==> src/rtl/hpu_reset_sequencer_pkg.sv <==
// Shared types and constants for the HPU soft-reset sequencer.
package hpu_reset_sequencer_pkg;

  // Width of a domain index; also the width of err_dom.
  localparam int DOMAIN_IDX_W = 4;

  // Defaults shared with the register-interface top.
  localparam int DEFAULT_HOLD_CYCLES    = 16;
  localparam int DEFAULT_TIMEOUT_CYCLES = 1024;

  typedef enum logic [2:0] {
    ST_IDLE,
    ST_ASSERT,
    ST_HOLD,
    ST_RELEASE,
    ST_DONE
  } seq_state_e;

  // Counter width large enough to hold the larger of the two intervals.
  function automatic int cnt_width(input int hold_cycles, input int timeout_cycles);
    int max_val;
    max_val = (hold_cycles > timeout_cycles) ? hold_cycles : timeout_cycles;
    return $clog2(max_val + 1);
  endfunction

endpackage

==> src/rtl/hpu_reset_sequencer_timer.sv <==
// Loadable saturating down-counter. expire_o flags the last cycle of a loaded
// interval: after loading N it is high during the Nth cycle following the load.
module hpu_reset_sequencer_timer
  import hpu_reset_sequencer_pkg::*;
#(
  parameter int CNT_W = 11
) (
  input  logic             cfg_clk,
  input  logic             cfg_rst,
  input  logic             start_i,
  input  logic             clear_i,
  input  logic [CNT_W-1:0] load_i,
  output logic             expire_o
);

  logic [CNT_W-1:0] cnt_q;
  logic [CNT_W-1:0] cnt_d;

  // Next count: clear wins, then load, otherwise count down and stick at zero.
  always_comb begin
    cnt_d = cnt_q;
    if (clear_i) begin
      cnt_d = '0;
    end else if (start_i) begin
      cnt_d = load_i;
    end else if (cnt_q != '0) begin
      cnt_d = cnt_q - CNT_W'(1);
    end
  end

  // Counter register.
  always_ff @(posedge cfg_clk or posedge cfg_rst) begin
    if (cfg_rst) begin
      cnt_q <= '0;
    end else begin
      cnt_q <= cnt_d;
    end
  end

  assign expire_o = (cnt_q == CNT_W'(1));

endmodule

==> src/rtl/hpu_reset_sequencer.sv <==
// HPU soft-reset sequencer: asserts domain resets in order, holds, releases
// them in reverse order with per-ack timeouts, and reports completion.
module hpu_reset_sequencer
  import hpu_reset_sequencer_pkg::*;
#(
  parameter int DOMAIN_NB      = 4,
  parameter int HOLD_CYCLES    = DEFAULT_HOLD_CYCLES,
  parameter int TIMEOUT_CYCLES = DEFAULT_TIMEOUT_CYCLES
) (
  input  logic                    cfg_clk,
  input  logic                    cfg_rst,
  input  logic                    hpu_reset,
  output logic                    hpu_reset_done,
  output logic [DOMAIN_NB-1:0]    dom_rst_req,
  input  logic [DOMAIN_NB-1:0]    dom_rst_ack,
  output logic                    busy,
  output logic                    err_timeout,
  output logic [DOMAIN_IDX_W-1:0] err_dom
);

  if (DOMAIN_NB < 1 || DOMAIN_NB > 16) begin : g_bad_domain_nb
    $fatal(1, "hpu_reset_sequencer: DOMAIN_NB must be in 1..16");
  end

  localparam int                      CNT_W     = cnt_width(HOLD_CYCLES, TIMEOUT_CYCLES);
  localparam logic [CNT_W-1:0]        HOLD_LOAD = CNT_W'(HOLD_CYCLES);
  localparam logic [CNT_W-1:0]        TMO_LOAD  = CNT_W'(TIMEOUT_CYCLES);
  localparam logic [DOMAIN_IDX_W-1:0] LAST_IDX  = DOMAIN_IDX_W'(DOMAIN_NB - 1);

  seq_state_e              state_q, state_d;
  logic [DOMAIN_IDX_W-1:0] idx_q, idx_d;
  logic [DOMAIN_NB-1:0]    req_q, req_d;
  logic                    err_q, err_d;
  logic [DOMAIN_IDX_W-1:0] err_dom_q, err_dom_d;
  logic                    done_q;
  logic                    hpu_reset_q;

  logic                    ack_cur;
  logic                    timed_out;
  logic                    set_en;
  logic                    clr_en;
  logic [DOMAIN_IDX_W-1:0] bit_idx;
  logic                    tmr_start;
  logic                    tmr_clear;
  logic [CNT_W-1:0]        tmr_load;
  logic                    tmr_expire;

  // One timer serves both the HOLD interval and every ack-wait timeout.
  hpu_reset_sequencer_timer #(
    .CNT_W (CNT_W)
  ) u_timer (
    .cfg_clk  (cfg_clk),
    .cfg_rst  (cfg_rst),
    .start_i  (tmr_start),
    .clear_i  (tmr_clear),
    .load_i   (tmr_load),
    .expire_o (tmr_expire)
  );

  // Select the ack of the domain currently being waited on.
  always_comb begin
    ack_cur = 1'b0;
    for (int j = 0; j < DOMAIN_NB; j++) begin
      if (idx_q == DOMAIN_IDX_W'(j)) begin
        ack_cur = dom_rst_ack[j];
      end
    end
  end

  // Sequencing FSM: next state, domain index, request vector and error capture.
  always_comb begin
    state_d   = state_q;
    idx_d     = idx_q;
    req_d     = req_q;
    err_d     = err_q;
    err_dom_d = err_dom_q;
    timed_out = 1'b0;
    set_en    = 1'b0;
    clr_en    = 1'b0;
    bit_idx   = idx_q;
    tmr_start = 1'b0;
    tmr_clear = 1'b0;
    tmr_load  = TMO_LOAD;

    case (state_q)
      ST_IDLE: begin
        // Only a fresh low-to-high level change starts a sequence.
        if (hpu_reset && !hpu_reset_q) begin
          state_d   = ST_ASSERT;
          idx_d     = '0;
          err_d     = 1'b0;
          err_dom_d = '0;
          set_en    = 1'b1;
          bit_idx   = '0;
          tmr_start = 1'b1;
        end
      end
      ST_ASSERT: begin
        if (ack_cur || tmr_expire) begin
          timed_out = !ack_cur;
          tmr_start = 1'b1;
          if (idx_q != LAST_IDX) begin
            idx_d   = idx_q + DOMAIN_IDX_W'(1);
            set_en  = 1'b1;
            bit_idx = idx_q + DOMAIN_IDX_W'(1);
          end else begin
            state_d  = ST_HOLD;
            tmr_load = HOLD_LOAD;
          end
        end
      end
      ST_HOLD: begin
        if (tmr_expire) begin
          state_d   = ST_RELEASE;
          idx_d     = LAST_IDX;
          clr_en    = 1'b1;
          bit_idx   = LAST_IDX;
          tmr_start = 1'b1;
        end
      end
      ST_RELEASE: begin
        if (!ack_cur || tmr_expire) begin
          timed_out = ack_cur;
          if (idx_q != '0) begin
            idx_d     = idx_q - DOMAIN_IDX_W'(1);
            clr_en    = 1'b1;
            bit_idx   = idx_q - DOMAIN_IDX_W'(1);
            tmr_start = 1'b1;
          end else begin
            state_d   = ST_DONE;
            tmr_clear = 1'b1;
          end
        end
      end
      ST_DONE: begin
        // Leave once the register bank has dropped its request.
        if (!hpu_reset) begin
          state_d = ST_IDLE;
          idx_d   = '0;
        end
      end
      default: begin
        state_d = ST_IDLE;
      end
    endcase

    // Only the first timeout of a sequence is recorded.
    if (timed_out && !err_q) begin
      err_d     = 1'b1;
      err_dom_d = idx_q;
    end

    for (int j = 0; j < DOMAIN_NB; j++) begin
      if (bit_idx == DOMAIN_IDX_W'(j)) begin
        if (set_en) begin
          req_d[j] = 1'b1;
        end
        if (clr_en) begin
          req_d[j] = 1'b0;
        end
      end
    end
  end

  // State, request vector, error and completion registers.
  always_ff @(posedge cfg_clk or posedge cfg_rst) begin
    if (cfg_rst) begin
      state_q     <= ST_IDLE;
      idx_q       <= '0;
      req_q       <= '0;
      err_q       <= 1'b0;
      err_dom_q   <= '0;
      done_q      <= 1'b0;
      hpu_reset_q <= 1'b0;
    end else begin
      state_q     <= state_d;
      idx_q       <= idx_d;
      req_q       <= req_d;
      err_q       <= err_d;
      err_dom_q   <= err_dom_d;
      done_q      <= (state_d == ST_DONE);
      hpu_reset_q <= hpu_reset;
    end
  end

  assign hpu_reset_done = done_q;
  assign dom_rst_req    = req_q;
  assign busy           = (state_q != ST_IDLE);
  assign err_timeout    = err_q;
  assign err_dom        = err_dom_q;

endmodule
==> config.mk <==
export PLATFORM = asap7
export DESIGN_NAME = hpu_reset_sequencer
export DESIGN_NICKNAME = d
export VERILOG_FILES = /design/src/rtl/hpu_reset_sequencer_pkg.sv /design/src/rtl/hpu_reset_sequencer_timer.sv /design/src/rtl/hpu_reset_sequencer.sv
export SDC_FILE = /design/constraint.sdc
export NUM_CORES = 1
export LEC_CHECK = 0
export BUFFER_PORTS_ARGS = -buffer_cell BUFx2_ASAP7_75t_R
export CAP_MARGIN = 20
export CELL_PAD_IN_SITES_DETAIL_PLACEMENT = 2
export CELL_PAD_IN_SITES_GLOBAL_PLACEMENT = 2
export CORE_MARGIN = 3
export CORE_UTILIZATION = 40
export CORNER = WC
export DETAILED_ROUTE_END_ITERATION = 6
export PLACE_DENSITY_LB_ADDON = 0.25
export SETUP_SLACK_MARGIN = 2.0
export SYNTH_ARGS = -nofsm -noshare
export SYNTH_HDL_FRONTEND = slang
export SYNTH_SLANG_ARGS = --single-unit
export TNS_END_PERCENT = 30
==> constraint.sdc <==
# times in ps, capacitances in fF
create_clock -name cfg_clk -period 820 [get_ports cfg_clk]
set_input_delay 123 -clock cfg_clk [delete_from_list [all_inputs] [get_ports cfg_clk]]
set_output_delay 123 -clock cfg_clk [all_outputs]
set_load 3 [all_outputs]
==> metrics.txt, run 1 <==
outcome=finished, final reports clean; total CTS buffers=3; Initial Util=0.4151; Worst R2R Setup Slack=184 ps; H-Tree Depth=1; Initial DRT Pass Iterations=2; Min Clock Period, post-route=636.3 ps; Antenna diodes=0; Mapped Area=31.96 um^2; most instantiated cells after synthesis=DFFASRHQNx1, INVx1, AND2x2; CTS root buf=BUFx2; post-route ant nets=0; Reg2Reg Capture Point=u_timer.cnt_q[4]; PwrDens=6478 nW/um^2; final hold vios=0; WS Path Type=reg2reg; pin count of the biggest net entering global routing=29; clock skew=10.32 ps; WL M4=42 um; post-CTS sizing=0; Setup crit end=u_timer.cnt_q[4]; Avg WL per Cell=2.296 um; Power Total=0.2311 mW; Final Cycle Share=0.7760; yosys warns=1; initial DRC count=58; M3 wire len=421 um; core area=76.98 um^2; Reg2Reg Depth=7; post-route design area=35.68 um^2; Rel. slew slack=0.3794; Max-cap violations=0; total setup buffers inserted after CTS=0; Worst EP required=887 ps; RSZ-0062 raised after global routing=no; Crit. End Element=register; Clock Sinks=28; PortBufs=17; Filler cells=505; Max Fclk=1571 MHz; cts hold-fix bufs=0; Slew Limit Fails=0; Synth area leader=DFFASRHQNx1; Final Wtd Congestion=0.5562; Worst EP arrival=703 ps; Area Growth Syn to Fin=11.63%; Tightest Pin Transition=198.6 ps; vias in the first global route=2319; Die Ht=14.94 um; IO Pins=18; Worst R2R Start=idx_q[0]; detailed-route wire length=776 um; top cell type's share of synthesized area=0.3321; Max VDD drop=1878 uV; Clock Tree Buf Depth=2; FP Rows=32; Clock Latency Late Sink=82 ps; CTS tree=built; clock-pin slew on the worst setup and hold paths=82 ps; post-layout util=0.4634; Worst setup SP type=register; PnR worst setup slack=183.7 ps; Place WS=191.1 ps; DR DRC count=0; Mapped Cells=235; worst-path maximum fanout=14; Overall Global Routing Usage=0.04168; placed cell area=35.39 um^2; HP Class=in2reg; Seq cells post-synth=28; ys async rst share=1.000; synth unique cells=40; most frequent cell after synthesis=DFFASRHQNx1; Die W=14.94 um; global route overflow=0; global-route wire length before repair=1232 um; Die Area=223.1 um^2; Vias/cell=7.065; critical path startpoint=idx_q[0]; Leak=349.0 nW; HPWL after detailed placement=616.9 um; Layout Nets=282; Most used DFF post-synth=DFFASRHQNx1; Synth area leaders=DFFASRHQNx1, AOI21x1, AND2x2; setup_tns=0 ps; Seq/Total Area, Yosys=0.3321; via count=2388; final setup fails=0; share of cells above drive strength 1=0.2664; synthesized area per cell=0.1360 um^2; M2 WL=296 um
## routing by layer
layer,vias to the layer above,global-route usage,share of wire
M7,-,0,0
M6,0,0,0
M5,0,0.007420,0.021
M4,18,0.008871,0.054
M3,81,0.09310,0.54
M2,1374,0.08903,0.38
M1,915,-,-
## worst min-delay path by stage
stage                   start        endpoint  slack, ps  cells past startpoint
6_report            hpu_reset     hpu_reset_q         36                      1
5_1_grt             hpu_reset     hpu_reset_q         30                      1
4_1_cts             hpu_reset     hpu_reset_q         33                      1
3_5_place_dp   dom_rst_req[2]  dom_rst_req[2]         85                      1
3_3_place_gp   dom_rst_req[3]  dom_rst_req[3]         84                      1
2_1_floorplan  dom_rst_req[1]  dom_rst_req[1]         81                      1
## cells in the final DEF, fill, tap and decap left out, drive strengths merged, types with 8 or more instances in the layout
master / count
AND2: 16
AND3: 16
AND4: 11
AO21: 11
AOI21: 13
BUF: 21
DFFASRHQN: 28
INV: 26
NAND2: 10
NOR2: 8
OA21: 10
OAI21: 11
OR3: 12
OR4: 10
TIEHI: 28
## logic make-up after synthesis
logic type,count (synthesis),synth area share
other,1,0.001369
and+or+nand+nor,98,0.3084
buffers and inverters,35,0.06524
AOI/OAI and AO/OA,68,0.2678
DFF,28,0.3321
xor gates and xnor gates,5,0.02509
## critical path, cell delays in order, from the launching register on
cell and delay [ps]:
DFFASRHQNx1 184, INVx1 79, AOI211x1 44, OR4x1 95, NAND3x1 55, AND3x1 90, AO21x1 42, OA21x2 32
## through the flow
step,instances,hold WS [ps]
3_3_place_gp,334,84.40
5_1_grt,338,30.23
6_report,338,36.03
2_1_floorplan,262,81.21
4_1_cts,338,32.95
3_5_place_dp,334,84.95
## registers in the layout, summed over array words and instances (netlist names)
register,flops
u_timer.cnt_q,11
dom_rst_req,4
err_dom,4
idx_q,4
state_q,3
err_timeout,1
hpu_reset_q,1
## report_power, final
| group | switching [mW] | internal (mW) |
|---|---|---|
| combinational | 0.0823 | 0.0721 |
| clock | 0.0103 | 0.00347 |
| sequential | 0.0191 | 0.0434 |
## cell type report
class / instances / area, um^2 / area share
tie cells: 28 / 1.225 / 0.03433
inverters: 25 / 1.152 / 0.03228
well taps: 64 / 1.866 / 0.05231
clock buffers: 3 / 0.2187 / 0.006130
repair buffers: 18 / 1.312 / 0.03678
multi-input cells: 171 / 19.22 / 0.5386
clock inverters: 1 / 0.07290 / 0.002043
flip-flops and latches: 28 / 10.61 / 0.2975
No activity file was read; power rests on OpenSTA's default activity.
==> inputs of run 2 (changes only) <==
--- a/config.mk
+++ b/config.mk
@@ -5,6 +5,7 @@
 export SDC_FILE = /design/constraint.sdc
 export NUM_CORES = 1
 export LEC_CHECK = 0
+export ABC_AREA = 1
 export BUFFER_PORTS_ARGS = -buffer_cell BUFx2_ASAP7_75t_R
 export CAP_MARGIN = 20
 export CELL_PAD_IN_SITES_DETAIL_PLACEMENT = 2
==> constraint.sdc (replaced) <==
# times in ps, capacitances in fF
create_clock -name cfg_clk -period 620 [get_ports cfg_clk]
set_input_delay 93 -clock cfg_clk [delete_from_list [all_inputs] [get_ports cfg_clk]]
set_output_delay 93 -clock cfg_clk [all_outputs]
set_load 3 [all_outputs]
==> metrics.txt, run 2 <==
yosys warns=1 (unchanged); core area=86.75 um^2 (was 76.98 um^2); RSZ-0062 raised after global routing=no (unchanged); vias in the first global route=2574 (was 2319); Die W=15.52 um (was 14.94 um); Layout Cells excl Fill=416 (was 338); Worst EP arrival=642 ps (was 703 ps); ys async rst share=1.000 (unchanged); clock-pin slew on the worst setup and hold paths=82 ps (about the same); global route overflow=0 (unchanged); Final Wtd Congestion=0.5910 (was 0.5562); WHS Path Cells=2 (was 1); Worst setup SP type=register (unchanged); Filler cells=626 (was 505); Seq/Total Area, Yosys=0.2931 (was 0.3321); global-route wire length before repair=1290 um (was 1232 um); synth unique cells=31 (was 40); Rel. slew slack=0.3963 (was 0.3794); Clock Tree Buf Depth=2 (unchanged); Seq cells post-synth=28 (unchanged); setup_tns=0 ps (unchanged); DP Cell Count=404 (was 334); Final Cycle Share=0.9460 (was 0.7760); H-Tree Depth=1 (unchanged); DR DRC count=0 (unchanged); Synth area leader=DFFASRHQNx1 (unchanged); HP Class=in2reg (unchanged); total CTS buffers=3 (unchanged); Hold Slack=28.14 ps (was 36.03 ps); Mapped Cells=295 (was 235); HPWL after detailed placement=667.6 um (was 616.9 um); Max-cap violations=0 (unchanged); most common cell after layout, fill and taps aside=INVx1; CTS tree=built (unchanged); Highest Signal Layer=M5 (unchanged); Clock Latency Late Sink=83 ps (was 82 ps); M3 wire len=436 um (was 421 um); outcome=finished, final reports clean (unchanged); Avg WL per Cell=1.916 um (was 2.296 um); M2 WL=323 um (was 296 um); Min Clock Period, post-route=586.5 ps (was 636.3 ps); Initial DRT Pass Iterations=4 (was 2); most frequent cell after synthesis=INVx1 (was DFFASRHQNx1); CTS root buf=BUFx2 (unchanged); most frequent cells in the layout=INVx1, BUFx2, NOR2x1 (was DFFASRHQNx1, TIEHIx1, INVx1); Leak=553.7 nW (was 349.0 nW); Power Total=0.04893 mW (was 0.2311 mW); Worst EP required=675 ps (was 887 ps); Tightest Pin Transition=193.2 ps (was 198.6 ps); Die Area=240.7 um^2 (was 223.1 um^2); Antenna diodes=0 (unchanged); Area Growth Syn to Fin=12.92% (was 11.63%); FP Rows=34 (was 32); Layout Nets=356 (was 282); detailed-route wire length=797 um (was 776 um); synthesized area per cell=0.1228 um^2 (was 0.1360 um^2); Reg2Reg Depth=13 (was 7); Overall Global Routing Usage=0.04008 (was 0.04168); Crit. End Element=register (unchanged); worst-path maximum fanout=8 (was 14); Synth area leaders=DFFASRHQNx1, OAI21x1, NOR2x1 (was DFFASRHQNx1, AOI21x1, AND2x2); post-route ant nets=0 (unchanged); final setup fails=0 (unchanged); Max VDD drop=610.0 uV (was 1878 uV); IO Pins=18 (unchanged); share of cells above drive strength 1=0.2672 (was 0.2664); WS Path Type=reg2reg (unchanged); Most used DFF post-synth=DFFASRHQNx1 (unchanged); Mapped Area=36.22 um^2 (was 31.96 um^2); Vias/cell=5.976 (was 7.065); Die Ht=15.52 um (was 14.94 um); WL M4=18 um (was 42 um); via count=2486 (was 2388); initial DRC count=44 (was 58); PwrDens=1197 nW/um^2 (was 6478 nW/um^2); pin count of the biggest net entering global routing=29 (unchanged); top cell type's share of synthesized area=0.2931 (was 0.3321); clock skew=12.00 ps (was 10.32 ps); Clock Sinks=28 (unchanged); Biggest register=u_timer.cnt_q (unchanged); Slew Limit Fails=0 (unchanged); PortBufs=17 (unchanged); Initial Util=0.4175 (was 0.4151); most instantiated cells after synthesis=INVx1, NOR2x1, DFFASRHQNx1 (was DFFASRHQNx1, INVx1, AND2x2); max reg flops=11 (unchanged); final hold vios=0 (unchanged); Max Fclk=1705 MHz (was 1571 MHz)
run 2: cell count changes after synthesis, moves of 5 or more:
cell and change:
AND4x1 -9, AND5x1 -5, INVx1 +31, NAND2x1 +9
NAND2x2 +8, NAND3x1 +8, NOR2x1 +25, NOR2x2 +5
OA21x2 -5, OAI21x1 +14, OR3x1 -7, OR4x1 -9
run 2: path summary, 6_finish.rpt:
| kind | start | end | slack, ps |
|---|---|---|---|
| hold reg to reg | err_timeout | err_timeout | 81 |
| max in group asynchronous | cfg_rst | dom_rst_req[1] | 523 |
| setup reg to reg | u_timer.cnt_q[3] | dom_rst_req[0] | 33 |
| setup / recovery | u_timer.cnt_q[3] | dom_rst_req[0] | 33 |
| hold / removal | hpu_reset | hpu_reset_q | 28 |
| min in group asynchronous | cfg_rst | err_dom[0] | 44 |
run 2: timing repair:
action,CTS,global route
resized for setup,0,1
endpoints found under the hold margin,1,0
hold buffers,1,0
endpoints found under the setup margin,2,4
setup buffers,2,5
run 2: metrics by stage:
stage                     cell area [um^2]  setup WS (ps)  utilization
after CTS                            40.33          8.603       0.4649
after global routing                 40.90          2.369       0.4714
after floorplan                      37.40          64.48            -
after detailed placement             39.75          11.37       0.4582
final                                40.90          33.46       0.4714
after global placement               39.75          20.83       0.4582
run 2: logic make-up (layout without fill, tap and decap cells):
logic type | after synthesis | count (layout) | synth area share
and+or+nand+nor | 123 | 123 | 0.3647
buffers and inverters | 72 | 98 | 0.1184
AOI/OAI and AO/OA | 69 | 69 | 0.2138
DFF | 28 | 28 | 0.2931
xor gates and xnor gates | 2 | 2 | 0.008857
other | 1 | 28 | 0.001208
run 2: area by class of cell:
type                    count  area, um^2  share of cell area
tie cells                  28       1.225             0.02995
inverters                  58       2.610             0.06381
clock buffers               3      0.2187            0.005348
clock inverters             1     0.07290            0.001783
well taps                  68       1.983             0.04848
flip-flops and latches     28       10.61              0.2595
repair buffers             36       2.770             0.06774
multi-input cells         194       21.40              0.5234
run 2: worst max-delay path, cell delays in order, from the launching register on:
cell and delay (ps):
DFFASRHQNx1 129, AND2x2 50, INVx1 23, NOR2x2 25
NAND2x2 45, OAI21x1 46, BUFx2 48, NOR2x1 20
OAI21x1 20, NAND3x1 34, NOR2x1 40, NAND2x1 31
OAI21x1 23, NAND2x2 22
run 2: layer usage:
layer  global-route usage  vias up
M3                0.09225       53
M1                      -     1006
M2                0.08252     1403
M5               0.008828        0
M6                      0        0
M4               0.006761       24
M7                      0        -
run 2: power by group:
group	switching, mW	leakage, nW	total (mW)	internal (mW)
clock network	0.0133	3.89	0.0178	0.00456
logic	0.00240	486	0.00352	0.000633
registers	0.0000179	63.9	0.0276	0.0275
==> inputs of run 3 (changes only) <==
--- a/config.mk
+++ b/config.mk
@@ -15,6 +15,7 @@
 export CORNER = WC
 export DETAILED_ROUTE_END_ITERATION = 6
 export PLACE_DENSITY_LB_ADDON = 0.25
+export REMOVE_ABC_BUFFERS = 1
 export SETUP_SLACK_MARGIN = 2.0
 export SYNTH_ARGS = -nofsm -noshare
 export SYNTH_HDL_FRONTEND = slang
==> metrics.txt, run 3 (synthesized netlist as in run 2, its figures left out) <==
outcome=finished, final reports clean (unchanged); Final Wtd Congestion=0.5761 (was 0.5910); FP Rows=34 (unchanged); WS Path Type=reg2reg (unchanged); Overall Global Routing Usage=0.04044 (was 0.04008); max incr delay on CP=152 ps (was 129 ps); Layout Nets=357 (was 356); worst-path maximum fanout=5 (was 8); CTS tree=built (unchanged); M2 WL=362 um (was 323 um); Worst Path Buf+Inv=1 (was 2); Leak=548.8 nW (was 553.7 nW); via count=2534 (was 2486); final hold vios=0 (unchanged); global-route wire length before repair=1280 um (was 1290 um); RSZ-0062 raised after global routing=yes (was no); post-route ant nets=0 (unchanged); Clock Sinks=28 (unchanged); Hold Slack=25.18 ps (was 28.14 ps); total CTS buffers=3 (unchanged); Initial DRT Pass Iterations=4 (unchanged); max reg flops=11 (unchanged); M3 wire len=380 um (was 436 um); IO Pins=18 (unchanged); Min Clock Period, post-route=594.6 ps (was 586.5 ps); HPWL after detailed placement=657.8 um (was 667.6 um); Tightest Pin Transition=191.8 ps (was 193.2 ps); vias in the first global route=2495 (was 2574); CP max-delay cell=DFFASRHQNx1 (unchanged); DR DRC count=0 (unchanged); Die W=15.52 um (unchanged); Area Growth Syn to Fin=12.68% (was 12.92%); pin count of the biggest net entering global routing=29 (unchanged); Final Cycle Share=0.9591 (was 0.9460); Layout Cells excl Fill=417 (was 416); Crit. End Element=register (unchanged); critical path cell sequence=NOR2x2 -> NAND3x1 -> NAND2x2 -> NOR2x2 -> NAND2x1 -> NOR2x1 -> OAI21x1 -> NAND2x1 -> INVx1 -> AOI21x1 -> OAI21x1 -> NAND2x2 (was AND2x2 -> INVx1 -> NOR2x2 -> NAND2x2 -> OAI21x1 -> BUFx2 -> NOR2x1 -> OAI21x1 -> NAND3x1 -> NOR2x1 -> NAND2x1 -> OAI21x1 -> NAND2x2); Max VDD drop=699.4 uV (was 610.0 uV); Max-cap violations=0 (unchanged); most frequent cells in the layout=INVx1, BUFx2, NOR2x1 (unchanged); global route overflow=0 (unchanged); Rel. slew slack=0.4007 (was 0.3963); Biggest register=u_timer.cnt_q (unchanged); family with the most delay on the worst path=simple AND/OR/NAND/NOR gates (unchanged); Avg WL per Cell=1.916 um (about the same); post-layout util=0.4704 (was 0.4714); setup_tns=0 ps (unchanged); detailed-route wire length=799 um (was 797 um); Die Area=240.7 um^2 (unchanged); H-Tree Depth=1 (unchanged); most common cell after layout, fill and taps aside=INVx1 (unchanged); Vias/cell=6.077 (was 5.976); post-CTS sizing=0 (unchanged); share of cells above drive strength 1=0.2665 (was 0.2672); PortBufs=17 (unchanged); PwrDens=1294 nW/um^2 (was 1197 nW/um^2); Antenna diodes=0 (unchanged); clock skew=9.702 ps (was 12.00 ps); DP Cell Count=402 (was 404); WL M4=38 um (was 18 um); Max Fclk=1682 MHz (was 1705 MHz); Worst EP required=678 ps (was 675 ps); Die Ht=15.52 um (unchanged); final setup fails=0 (unchanged); Worst EP arrival=653 ps (was 642 ps); clock-pin slew on the worst setup and hold paths=80 ps (was 82 ps); initial DRC count=65 (was 44); Slew Limit Fails=0 (unchanged); core area=86.75 um^2 (unchanged); Clock Tree Buf Depth=2 (unchanged); CTS root buf=BUFx2 (unchanged); Worst setup SP type=register (unchanged); HP Class=in2reg (unchanged); Initial Util=0.4175 (unchanged); Clock Latency Late Sink=82 ps (was 83 ps)
[run 3: area by class of cell]
type	count	area, um^2
Sequential cell	28	10.61
Multi-Input combinational cell	194	21.27
Fill cell	607	45.94
Timing Repair Buffer	37	2.712
Tie cell	28	1.225
Inverter	58	2.610
Clock buffer	4	0.3937
Tap cell	68	1.983
[run 3: path summary, 6_finish.rpt]
path                            start             end  slack, ps  depth (start not counted)
max                          idx_q[1]  dom_rst_req[1]         25                         12
min                         hpu_reset     hpu_reset_q         25                          2
min in group asynchronous     cfg_rst  dom_rst_req[2]         45                          2
max reg2reg                  idx_q[1]  dom_rst_req[1]         25                         12
min reg2reg                err_dom[2]      err_dom[2]         82                          1
max in group asynchronous     cfg_rst      err_dom[1]        526                          2
[run 3: report_power, final]
group | total (mW) | switching, mW | leakage (nW) | internal (mW)
logic | 0.00352 | 0.00241 | 479 | 0.000634
registers | 0.0276 | 0.0000154 | 63.9 | 0.0275
clock network | 0.0217 | 0.0135 | 6.13 | 0.00821
total | 0.0528 | 0.0159 | 549 | 0.0363
[run 3: what timing repair did]
action	4_1_cts	5_1_grt
endpoints found under the hold margin	1	0
setup buffers	0	10
hold buffers	1	0
setup endpoints to repair	0	4
[run 3: layer usage]
layer,part of all wire,vias to the layer above,GRT usage
M1,-,1009,-
M3,0.48,68,0.07750
M4,0.048,9,0.01207
M5,0.020,0,0.009645
M6,0,0,0
M2,0.45,1448,0.09602
M7,0,-,0
[run 3: stage by stage]
| stage | power [mW] | instance area, um^2 | setup WS, ps |
|---|---|---|---|
| CTS | 0.05357 | 40.07 | 14.41 |
| detailed placement | 0.03196 | 39.60 | 25.01 |
| global placement | 0.03193 | 39.60 | 34.54 |
| global route | 0.05537 | 40.81 | -1.295 |
| floorplan | 0.03100 | 35.71 | 23.33 |
| finish | 0.05281 | 40.81 | 25.39 |
